File: config.mk
export PLATFORM = asap7
export DESIGN_NAME = pipe_stage_buf_flat
export DESIGN_NICKNAME = d
export VERILOG_FILES = /design/src/rtl/pipe_stage_buf_if.sv /design/src/rtl/pipe_stage_buf.sv /design/src/flat_wrapper.sv
export SDC_FILE = /design/constraint.sdc
export NUM_CORES = 1
export LEC_CHECK = 0
export BUFFER_PORTS_ARGS = -buffer_cell BUFx2_ASAP7_75t_R
export CORE_ASPECT_RATIO = 0.8
export CORE_MARGIN = 1.5
export CORE_UTILIZATION = 52
export CORNER = TC
export CTS_CLUSTER_DIAMETER = 30
export DETAILED_ROUTE_END_ITERATION = 8
export HOLD_SLACK_MARGIN = 3.0
export MAX_ROUTING_LAYER = M5
export PLACE_DENSITY = 0.82
export REMOVE_ABC_BUFFERS = 1
export SKIP_LAST_GASP = 1
export SLEW_MARGIN = 20
export SYNTH_ARGS = -nofsm -noshare
export SYNTH_HDL_FRONTEND = slang
export SYNTH_SLANG_ARGS = --single-unit
File: constraint.sdc
# times in ps, capacitances in fF
create_clock -name clk -period 300 [get_ports clk]
set_clock_uncertainty 10 [all_clocks]
set_input_delay 15 -clock clk [delete_from_list [all_inputs] [get_ports clk]]
set_output_delay 15 -clock clk [all_outputs]
set_load 2 [all_outputs]
File: src/rtl/pipe_stage_buf_if.sv
// pipe_stage_buf_if: handshake and payload bundle around one pipe_stage_buf.
//   master : the instantiating stage. It drives the upstream entry, out_ready and flush/req,
//            and it observes in_ready, the head entry and count.
//   slave  : the buffer itself.
// Parameters must match the pipe_stage_buf instance that the bundle is connected to.
interface pipe_stage_buf_if #(
    parameter int unsigned DATA_W = 160,
    parameter int unsigned EXC_W  = 5,
    parameter int unsigned DEPTH  = 1
);
    localparam int unsigned CNT_W = $clog2(DEPTH + 1);

    logic              in_valid;
    logic              in_ready;
    logic [31:0]       in_pc;
    logic [DATA_W-1:0] in_data;
    logic [EXC_W-1:0]  in_excode;
    logic              in_bd;
    logic              out_valid;
    logic              out_ready;
    logic [31:0]       out_pc;
    logic [DATA_W-1:0] out_data;
    logic [EXC_W-1:0]  out_excode;
    logic              out_bd;
    logic              flush;
    logic              req;
    logic [CNT_W-1:0]  count;

    modport master (
        output in_valid, in_pc, in_data, in_excode, in_bd, out_ready, flush, req,
        input  in_ready, out_valid, out_pc, out_data, out_excode, out_bd, count
    );

    modport slave (
        input  in_valid, in_pc, in_data, in_excode, in_bd, out_ready, flush, req,
        output in_ready, out_valid, out_pc, out_data, out_excode, out_bd, count
    );
endinterface

File: src/rtl/pipe_stage_buf.sv
// pipe_stage_buf: parametrised inter-stage buffer for the five-stage core.
//   DEPTH == 1 acts as a stall-able stage register. DEPTH 2..4 acts as a skid/elastic FIFO.
//   Each entry holds {pc, data, excode, bd}. When the buffer is empty, the outputs present a
//   bubble whose PC/BD come from the bubble register, so that CP0 still sees a valid EPC source.
// Ports:
//   clk   : rising-edge clock
//   reset : synchronous, active-low
//   bus   : pipe_stage_buf_if.slave, which carries the in_*/out_* handshake, flush, req and count
module pipe_stage_buf #(
    parameter int unsigned DATA_W  = 160,
    parameter int unsigned DEPTH   = 1,
    parameter int unsigned EXC_W   = 5,
    parameter logic [31:0] EXC_VEC = 32'h00004180
) (
    input logic             clk,
    input logic             reset,
    pipe_stage_buf_if.slave bus
);
    localparam int unsigned CNT_W = $clog2(DEPTH + 1);
    localparam int unsigned PTR_W = (DEPTH > 1) ? $clog2(DEPTH) : 1;

    logic [PTR_W-1:0]  head_q, head_d;
    logic [PTR_W-1:0]  tail_q, tail_d;
    logic [CNT_W-1:0]  count_q, count_d;
    logic [31:0]       bpc_q, bpc_d;
    logic              bbd_q, bbd_d;

    logic [31:0]       pc_mem   [DEPTH];
    logic [DATA_W-1:0] data_mem [DEPTH];
    logic [EXC_W-1:0]  exc_mem  [DEPTH];
    logic              bd_mem   [DEPTH];

    logic ready;
    logic valid;
    logic push;
    logic pop;
    logic wr_en;

    // Wrap modulo DEPTH, so that depths that are not a power of two also work.
    function automatic logic [PTR_W-1:0] ptr_inc(input logic [PTR_W-1:0] p);
        if (p == PTR_W'(DEPTH - 1)) begin
            return '0;
        end
        return p + PTR_W'(1);
    endfunction

    // in_ready depends only on the registered count, so there is no path from out_ready.
    assign ready = (count_q < CNT_W'(DEPTH));
    assign valid = (count_q != '0);
    assign push  = bus.in_valid & ready;
    assign pop   = valid & bus.out_ready;
    assign wr_en = push & ~bus.req & ~bus.flush;

    always_comb begin
        head_d  = head_q;
        tail_d  = tail_q;
        count_d = count_q;
        bpc_d   = bpc_q;
        bbd_d   = bbd_q;
        if (bus.req) begin
            head_d  = '0;
            tail_d  = '0;
            count_d = '0;
            bpc_d   = EXC_VEC;
            bbd_d   = 1'b0;
        end else if (bus.flush) begin
            // The bubble inherits the PC/BD of the instruction that was killed upstream.
            head_d  = '0;
            tail_d  = '0;
            count_d = '0;
            bpc_d   = bus.in_pc;
            bbd_d   = bus.in_bd;
        end else begin
            if (push) begin
                tail_d = ptr_inc(tail_q);
            end
            if (pop) begin
                head_d = ptr_inc(head_q);
            end
            unique case ({push, pop})
                2'b10:   count_d = count_q + CNT_W'(1);
                2'b01:   count_d = count_q - CNT_W'(1);
                default: count_d = count_q;
            endcase
            // The last entry leaves: the bubble remembers its PC for later exceptions.
            if (pop && !push && count_q == CNT_W'(1)) begin
                bpc_d = pc_mem[head_q];
                bbd_d = 1'b0;
            end
        end
    end

    always_ff @(posedge clk) begin
        if (!reset) begin
            head_q  <= '0;
            tail_q  <= '0;
            count_q <= '0;
            bpc_q   <= '0;
            bbd_q   <= 1'b0;
        end else begin
            head_q  <= head_d;
            tail_q  <= tail_d;
            count_q <= count_d;
            bpc_q   <= bpc_d;
            bbd_q   <= bbd_d;
        end
    end

    // Payload storage is not reset. Empty slots are never presented at the outputs.
    always_ff @(posedge clk) begin
        if (reset && wr_en) begin
            pc_mem[tail_q]   <= bus.in_pc;
            data_mem[tail_q] <= bus.in_data;
            exc_mem[tail_q]  <= bus.in_excode;
            bd_mem[tail_q]   <= bus.in_bd;
        end
    end

    always_comb begin
        bus.out_pc     = bpc_q;
        bus.out_bd     = bbd_q;
        bus.out_data   = '0;
        bus.out_excode = '0;
        if (valid) begin
            bus.out_pc     = pc_mem[head_q];
            bus.out_bd     = bd_mem[head_q];
            bus.out_data   = data_mem[head_q];
            bus.out_excode = exc_mem[head_q];
        end
    end

    assign bus.out_valid = valid;
    assign bus.in_ready  = ready;
    assign bus.count     = count_q;

endmodule

File: src/flat_wrapper.sv
// flat-port wrapper written by rule: the top's interface ports become plain ports
module pipe_stage_buf_flat 
#(
    parameter int unsigned DATA_W  = 160,
    parameter int unsigned DEPTH   = 1,
    parameter int unsigned EXC_W   = 5,
    parameter logic [31:0] EXC_VEC = 32'h00004180
)
  (clk, reset, bus_in_valid, bus_in_pc, bus_in_data, bus_in_excode, bus_in_bd, bus_out_ready, bus_flush, bus_req, bus_in_ready, bus_out_valid, bus_out_pc, bus_out_data, bus_out_excode, bus_out_bd, bus_count);
  pipe_stage_buf_if #(.DATA_W(DATA_W), .EXC_W(EXC_W), .DEPTH(DEPTH)) bus_i ();
  input logic clk;
  input logic reset;
  input wire logic [$bits(bus_i.in_valid)-1:0] bus_in_valid;
  input wire logic [$bits(bus_i.in_pc)-1:0] bus_in_pc;
  input wire logic [$bits(bus_i.in_data)-1:0] bus_in_data;
  input wire logic [$bits(bus_i.in_excode)-1:0] bus_in_excode;
  input wire logic [$bits(bus_i.in_bd)-1:0] bus_in_bd;
  input wire logic [$bits(bus_i.out_ready)-1:0] bus_out_ready;
  input wire logic [$bits(bus_i.flush)-1:0] bus_flush;
  input wire logic [$bits(bus_i.req)-1:0] bus_req;
  output wire logic [$bits(bus_i.in_ready)-1:0] bus_in_ready;
  output wire logic [$bits(bus_i.out_valid)-1:0] bus_out_valid;
  output wire logic [$bits(bus_i.out_pc)-1:0] bus_out_pc;
  output wire logic [$bits(bus_i.out_data)-1:0] bus_out_data;
  output wire logic [$bits(bus_i.out_excode)-1:0] bus_out_excode;
  output wire logic [$bits(bus_i.out_bd)-1:0] bus_out_bd;
  output wire logic [$bits(bus_i.count)-1:0] bus_count;
  assign bus_i.in_valid = bus_in_valid;
  assign bus_i.in_pc = bus_in_pc;
  assign bus_i.in_data = bus_in_data;
  assign bus_i.in_excode = bus_in_excode;
  assign bus_i.in_bd = bus_in_bd;
  assign bus_i.out_ready = bus_out_ready;
  assign bus_i.flush = bus_flush;
  assign bus_i.req = bus_req;
  assign bus_in_ready = bus_i.in_ready;
  assign bus_out_valid = bus_i.out_valid;
  assign bus_out_pc = bus_i.out_pc;
  assign bus_out_data = bus_i.out_data;
  assign bus_out_excode = bus_i.out_excode;
  assign bus_out_bd = bus_i.out_bd;
  assign bus_count = bus_i.count;
  pipe_stage_buf #(.DATA_W(DATA_W), .DEPTH(DEPTH), .EXC_W(EXC_W), .EXC_VEC(EXC_VEC)) u_core (.clk(clk), .reset(reset), .bus(bus_i));
endmodule
==> flow_metrics.env, run 1 <==
export IMPL_syn_cell_area_um2=149.7
export IMPL_insertion_delay_ps=100
export IMPL_drc=0
export IMPL_final_common_cell="BUFx2"
export IMPL_io_pins=405
export IMPL_syn_avg_cell_area_um2=0.1336
export IMPL_slew_headroom_pct=66.46
export IMPL_postRouteAntennaNets=0
export IMPL_first_global_vias=12540
export IMPL_worst_slew_pin_slew_ps=107.3
export IMPL_m4_length_um=990
export IMPL_setup_worst_path_class="reg -> out"
export IMPL_rsz0062_at_grt="yes"
export IMPL_grt_use_total_pct=17.29
export IMPL_fin_crit_sh_pct=115.8
export IMPL_die_x_um=21.97
export IMPL_critPathLaunchType="flip-flop"
export IMPL_reg2reg_depth=8
export IMPL_ys_ff_latch=232
export IMPL_drive_gt1_share_pct=66.45
export IMPL_cts_buffers=28
export IMPL_placed_area_um2=175.2
export IMPL_port_buffers=404
export IMPL_cap_violations=0
export IMPL_final_core_util_pct=90.62
export IMPL_fin_ws_ps=-47.34
export IMPL_r2r_end="u_core.data_mem[0][136]"
export IMPL_r2r_start="u_core.bus.count"
export IMPL_holdWs_ps=-37.38
export IMPL_vias=16960
export IMPL_final_cell_mix="BUFx2 (1,045), NOR2x1 (310), DFFHQNx1 (231)"
export IMPL_grt_max_degree=58
export IMPL_place_ws_ps=35.64
export IMPL_yosysUniqueCellTypes=20
export IMPL_powerDensity_nw_per_um2=11760
export IMPL_wl_m2_mm=1.925
export IMPL_core_area_um2=281.5
export IMPL_peakVddDrop_v=0.004906
export IMPL_routed_wl_mm=6.828
export IMPL_finalSetupViolations=407
export IMPL_n_antenna_cell=0
export IMPL_p_leak_nw=262.1
export IMPL_fp_dieArea_um2=399.2
export IMPL_drtPass1Iterations=4
export IMPL_hold_end="u_core.data_mem[0][132]"
export IMPL_ff2ff_setup_slack_ps=-42
export IMPL_cts_tree="done"
export IMPL_die_h_um=18.17
export IMPL_arrival_ps=322
export IMPL_fillCellCount=670
export IMPL_cts_max_level=1
export IMPL_hold_start="bus_in_data[132]"
export IMPL_finalHoldViolCount=94
export IMPL_hpwl_mm=2.702
export IMPL_slew_violations=0
export IMPL_synth_seq_area_share_pct=45.20
export IMPL_wl_m3_mm=3.450
export IMPL_finalCriticalPeriod_ps=347.3
export IMPL_wl_per_cell_um=2.839
export IMPL_grt_pass1_wl_mm=6.833
export IMPL_crit_path_max_fanout=34
export IMPL_cts_buffer_depth=3
export IMPL_status="finished, violations left"
export IMPL_cp_startpoint="u_core.bus.count"
export IMPL_setup_worst_path_end_class="primary output"
export IMPL_hold_path_depth=4
export IMPL_clkTransAtPathRegs_ps=17
export IMPL_synth_warnings=1
export IMPL_grt_overflow=0
export IMPL_fin_setup_tns_ps=-9165
export IMPL_fp_row_count=55
export IMPL_clock_sinks=232
export IMPL_drtIter0Drc=333
export IMPL_synth_cells=1120
export IMPL_power_total_mw=3.000
export IMPL_fmax_mhz=2879
export IMPL_worstPathRequired_ps=275
export IMPL_violations="hold timing, setup timing"
export IMPL_areaGrowthSynthToFinish_pct=70.43
export IMPL_fin_area_um2=255.1
export IMPL_root_buffer="BUFx4"
export IMPL_min_path_type="in -> reg"
export IMPL_initial_core_util_pct=53.17
export IMPL_viasPerCell=7.050
export IMPL_num_nets_final=2483
export IMPL_globalplace_congestion=0.6259
==> cell usage after synthesis, drive strengths merged <==
| library cell | number | area share (%) |
|---|---|---|
| AND2 | 34 | 2.0 |
| NOR2 | 363 | 21 |
| BUF | 87 | 6.9 |
| AOI21 | 1 | 0.078 |
| OR3 | 3 | 0.18 |
| NAND2 | 65 | 3.8 |
| INV | 36 | 1.1 |
| DFFHQN | 232 | 45 |
| AO21 | 231 | 14 |
| AO22 | 1 | 0.088 |
| OA211 | 33 | 2.6 |
| OA21 | 33 | 2.3 |
| AND5 | 1 | 0.19 |
==> metrics by stage <==
step           instances  hold WS [ps]
2_1_floorplan       1033         13.21
3_5_place_dp        1571         30.15
4_1_cts             1972        -71.90
3_3_place_gp        1571         29.82
5_1_grt             2405        -43.22
6_report            2405        -37.38
==> kinds of logic (layout without fill, tap and decap cells) <==
group / Yosys count / count (layout) / synth area share, %
DFF: 232 / 232 / 45.20
buffers and inverters: 123 / 1298 / 7.959
and+or+nand+nor: 466 / 466 / 27.37
AOI/OAI and AO/OA: 299 / 299 / 19.46
==> worst max path at each step <==
stage / endpoint / slack (ps) / cells after the start
finish: bus_out_pc[18] / -47 / 5
global route: bus_out_pc[31] / -48 / 5
CTS: bus_out_pc[31] / -31 / 5
detailed placement: u_core.data_mem[0][127] / 36 / 4
global placement: u_core.data_mem[0][55] / 39 / 4
floorplan: u_core.data_mem[0][100] / -1572 / 2
==> final cells by class <==
| type | instances | area (µm²) | share of cell area [%] |
|---|---|---|---|
| clock buffers | 46 | 6.838 | 2.681 |
| inverters | 36 | 1.648 | 0.6459 |
| multi-input cells | 765 | 73.48 | 28.81 |
| flip-flops and latches | 232 | 67.68 | 26.53 |
| well taps | 110 | 3.208 | 1.258 |
| repair buffers | 1216 | 102.2 | 40.07 |
==> layer usage <==
layer  share of wire, %  track usage (%)  vias to the layer above
M1                    -                -                     5908
M2                   28            29.10                     8716
M3                   51            26.48                     1946
M4                   14            5.194                      385
M5                  6.8            4.141                        0
M6                    0                -                        0
M7                    0                -                        -
==> critical path: stages (launching register included) <==
cell      delay, ps
DFFHQNx3         79
BUFx3            30
BUFx12f          22
NAND2x1          27
OA21x2           25
BUFx2            21
==> state kept, by name, indices dropped and copies added, names as in the netlist <==
signal            cells
u_core.data_mem     160
u_core.bpc_q         32
u_core.pc_mem        32
u_core.exc_mem        5
u_core.bbd_q          1
u_core.bd_mem         1
u_core.bus.count      1
==> where the power goes <==
part	leakage (nW)	switching, mW	internal [mW]	total [mW]
registers	53.2	0.209	1.21	1.42
logic	200	0.327	0.480	0.807
clock network	9.02	0.349	0.421	0.770
total	262	0.885	2.11	3.00
==> what timing repair did <==
item / in CTS / in global routing
resized for setup: 120 / 194
endpoints found under the setup margin: 198 / 400
hold buffers: 330 / 403
setup buffers: 12 / 21
pin swaps: 1 / 13
endpoints found under the hold margin: 232 / 232
cloned: 13 / 12
(Power assumes the default switching activity.)
==> run 2: changes to the inputs <==
CORE_UTILIZATION = 53   (was 52)
CTS_BUF_LIST = BUFx4_ASAP7_75t_R   (was default)
PLACE_DENSITY = 0.84   (was 0.82)
==> run 2 against run 1 <==
Compared with the run above: the run still ends with hold timing, setup timing unresolved; clock-buffer cell count rose by 12; largest cell class unchanged; cell count barely moved; flip-flop and latch count did not move; worst setup slack improved by 15 ps; largest power group unchanged; fmax rose by 4.5%; via count fell by 0.61%.
==> flow_metrics.env, run 2 (synthesis results as in run 1) <==
export IMPL_status="finished, violations left"
export IMPL_violations="hold timing, setup timing"
export IMPL_cts_buffer_depth=3
export IMPL_num_nets_final=2476
export IMPL_largest_reg_flops=160
export IMPL_arrival_ps=307
export IMPL_fillCellCount=672
export IMPL_slowest_delay_ps=83
export IMPL_grt_use_total_pct=18.45
export IMPL_ff2ff_setup_slack_ps=-8
export IMPL_fin_ws_ps=-32.35
export IMPL_initial_core_util_pct=53.79
export IMPL_critPathLaunchType="flip-flop"
export IMPL_rsz0062_at_grt="yes"
export IMPL_io_pins=405
export IMPL_reg2reg_depth=6
export IMPL_core_area_um2=278.3
export IMPL_drtPass1Iterations=4
export IMPL_multiInputGateArea_um2=73.19
export IMPL_die_h_um=18.03
export IMPL_fp_row_count=55
export IMPL_r2r_end="u_core.data_mem[0][94]"
export IMPL_vias=16850
export IMPL_hpwl_mm=2.675
export IMPL_viasPerCell=7.010
export IMPL_port_buffers=404
export IMPL_finalCriticalPeriod_ps=332.4
export IMPL_insertion_delay_ps=94
export IMPL_worstPathRequired_ps=275
export IMPL_largestRegisters="u_core.data_mem (160), u_core.bpc_q (32), u_core.pc_mem (32)"
export IMPL_globalplace_congestion=0.6109
export IMPL_fin_crit_sh_pct=110.8
export IMPL_cts_tree="done"
export IMPL_setup_worst_path_class="reg -> out"
export IMPL_min_path_type="in -> reg"
export IMPL_peakVddDrop_v=0.004260
export IMPL_final_cell_mix="BUFx2 (1,082), NOR2x1 (310), DFFHQNx1 (231)"
export IMPL_hold_end="u_core.exc_mem[0][1]"
export IMPL_n_antenna_cell=0
export IMPL_routed_wl_mm=6.700
export IMPL_clock_sinks=232
export IMPL_r2r_start="u_core.bus.count"
export IMPL_seqCellArea_um2=67.68
export IMPL_powerDensity_nw_per_um2=11770
export IMPL_cts_max_level=2
export IMPL_drc=0
export IMPL_crit_path_max_fanout=13
export IMPL_slew_violations=0
export IMPL_final_common_cell="BUFx2"
export IMPL_cp_common_cell="BUFx12f"
export IMPL_slew_headroom_pct=56.69
export IMPL_areaGrowthSynthToFinish_pct=66.59
export IMPL_largest_register="u_core.data_mem"
export IMPL_cap_violations=0
export IMPL_clkTransAtPathRegs_ps=22
export IMPL_place_ws_ps=34.31
export IMPL_grt_pass1_wl_mm=7.185
export IMPL_cts_buffers=41
export IMPL_drive_gt1_share_pct=66.22
export IMPL_fp_dieArea_um2=392.8
export IMPL_root_buffer="BUFx4"
export IMPL_wl_m2_mm=1.883
export IMPL_m4_length_mm=1.015
export IMPL_first_global_vias=13050
export IMPL_setup_worst_path_end_class="primary output"
export IMPL_hold_path_depth=4
export IMPL_crit_path_top_delay_cell="DFFHQNx3"
export IMPL_wl_m3_mm=3.333
export IMPL_die_x_um=21.79
export IMPL_postRouteAntennaNets=0
export IMPL_grt_max_degree=62
export IMPL_holdWs_ps=-32.57
export IMPL_grt_overflow=0
export IMPL_p_leak_nw=245.9
export IMPL_layoutNonFillerInstCount=2404
export IMPL_crit_chain="BUFx12f -> BUFx3 -> BUFx12f -> OA21x2 -> BUFx2"
export IMPL_finalHoldViolCount=95
export IMPL_fin_setup_tns_ps=-3894
export IMPL_finalSetupViolations=215
export IMPL_drtIter0Drc=373
export IMPL_place_inst=1573
export IMPL_fmax_mhz=3009
export IMPL_worst_slew_pin_slew_ps=138.6
export IMPL_hold_start="bus_in_excode[1]"
export IMPL_wl_per_cell_um=2.787
-- run 2: changes by cell type in the layout (fill, tap and decap cells not counted) --
cell and change:
BUFx10 -6, BUFx3 -37, NAND2x1 +5, BUFx6f -16, INVx2 +6, INVx3 +1, BUFx12f -4, BUFx2 +37
BUFx4f -5, BUFx24 +1, BUFx16f -3, NAND2x2 -5, BUFx8 -30, BUFx4 +55
-- run 2: layer usage --
metal / up-vias / global-route usage, % / part of all wire, %
M7: - / - / 0
M3: 1928 / 28.74 / 50
M6: 0 / - / 0
M5: 0 / 4.964 / 7.0
M4: 394 / 6.508 / 15
M1: 5900 / - / -
M2: 8630 / 29.07 / 28
-- run 2: power by group --
part           internal, mW  switching [mW]
sequential             1.21           0.208
clock                 0.349           0.371
combinational         0.473           0.324
total                  2.03           0.903
-- run 2: how the worst max path moves through the flow --
| stage | startpoint | end | slack, ps | cells past startpoint |
|---|---|---|---|---|
| after floorplan | u_core.bus.count | u_core.data_mem[0][100] | -1572 | 2 |
| after detailed placement | u_core.bus.count | u_core.bpc_q[8] | 34 | 5 |
| final | u_core.bus.count | bus_out_pc[6] | -32 | 5 |
| after global placement | u_core.bus.count | u_core.bpc_q[14] | 37 | 5 |
| after CTS | u_core.bus.count | bus_out_pc[31] | -23 | 5 |
| after global routing | u_core.bus.count | bus_out_data[111] | -37 | 5 |
-- run 2: cell type report --
class / instances / share of cell area [%]
Clock buffer: 58 / 2.374
Multi-Input combinational cell: 765 / 29.36
Sequential cell: 232 / 27.15
Clock inverter: 7 / 0.1696
Tap cell: 110 / 1.287
Inverter: 36 / 0.6608
Timing Repair Buffer: 1196 / 39.01
-- run 2: worst max-delay path: cells and delay by family, from the launching register on --
kind / cells / cell delay [ps]
flip-flops: 1 / 83
buffers and inverters: 4 / 96
AO/OA/AOI/OAI: 1 / 26
-- run 2: repair_timing --
action	in CTS	in global routing
endpoints found under the setup margin	195	203
gates cloned	16	2
setup buffers	9	4
hold endpoints to repair	232	222
pin swaps	3	2
hold buffers	334	401
gates resized for setup	165	35
-- run 2: stage by stage --
step	power, mW	util [%]	hold WS (ps)	area [µm²]
after floorplan	1.844	-	13.21	139.4
final	2.935	89.60	-32.57	249.3
after detailed placement	1.932	63.10	30.08	175.6
after global placement	1.919	63.10	29.83	175.6
after CTS	2.703	78.12	-65.87	217.4
after global routing	2.969	89.60	-37.34	249.3
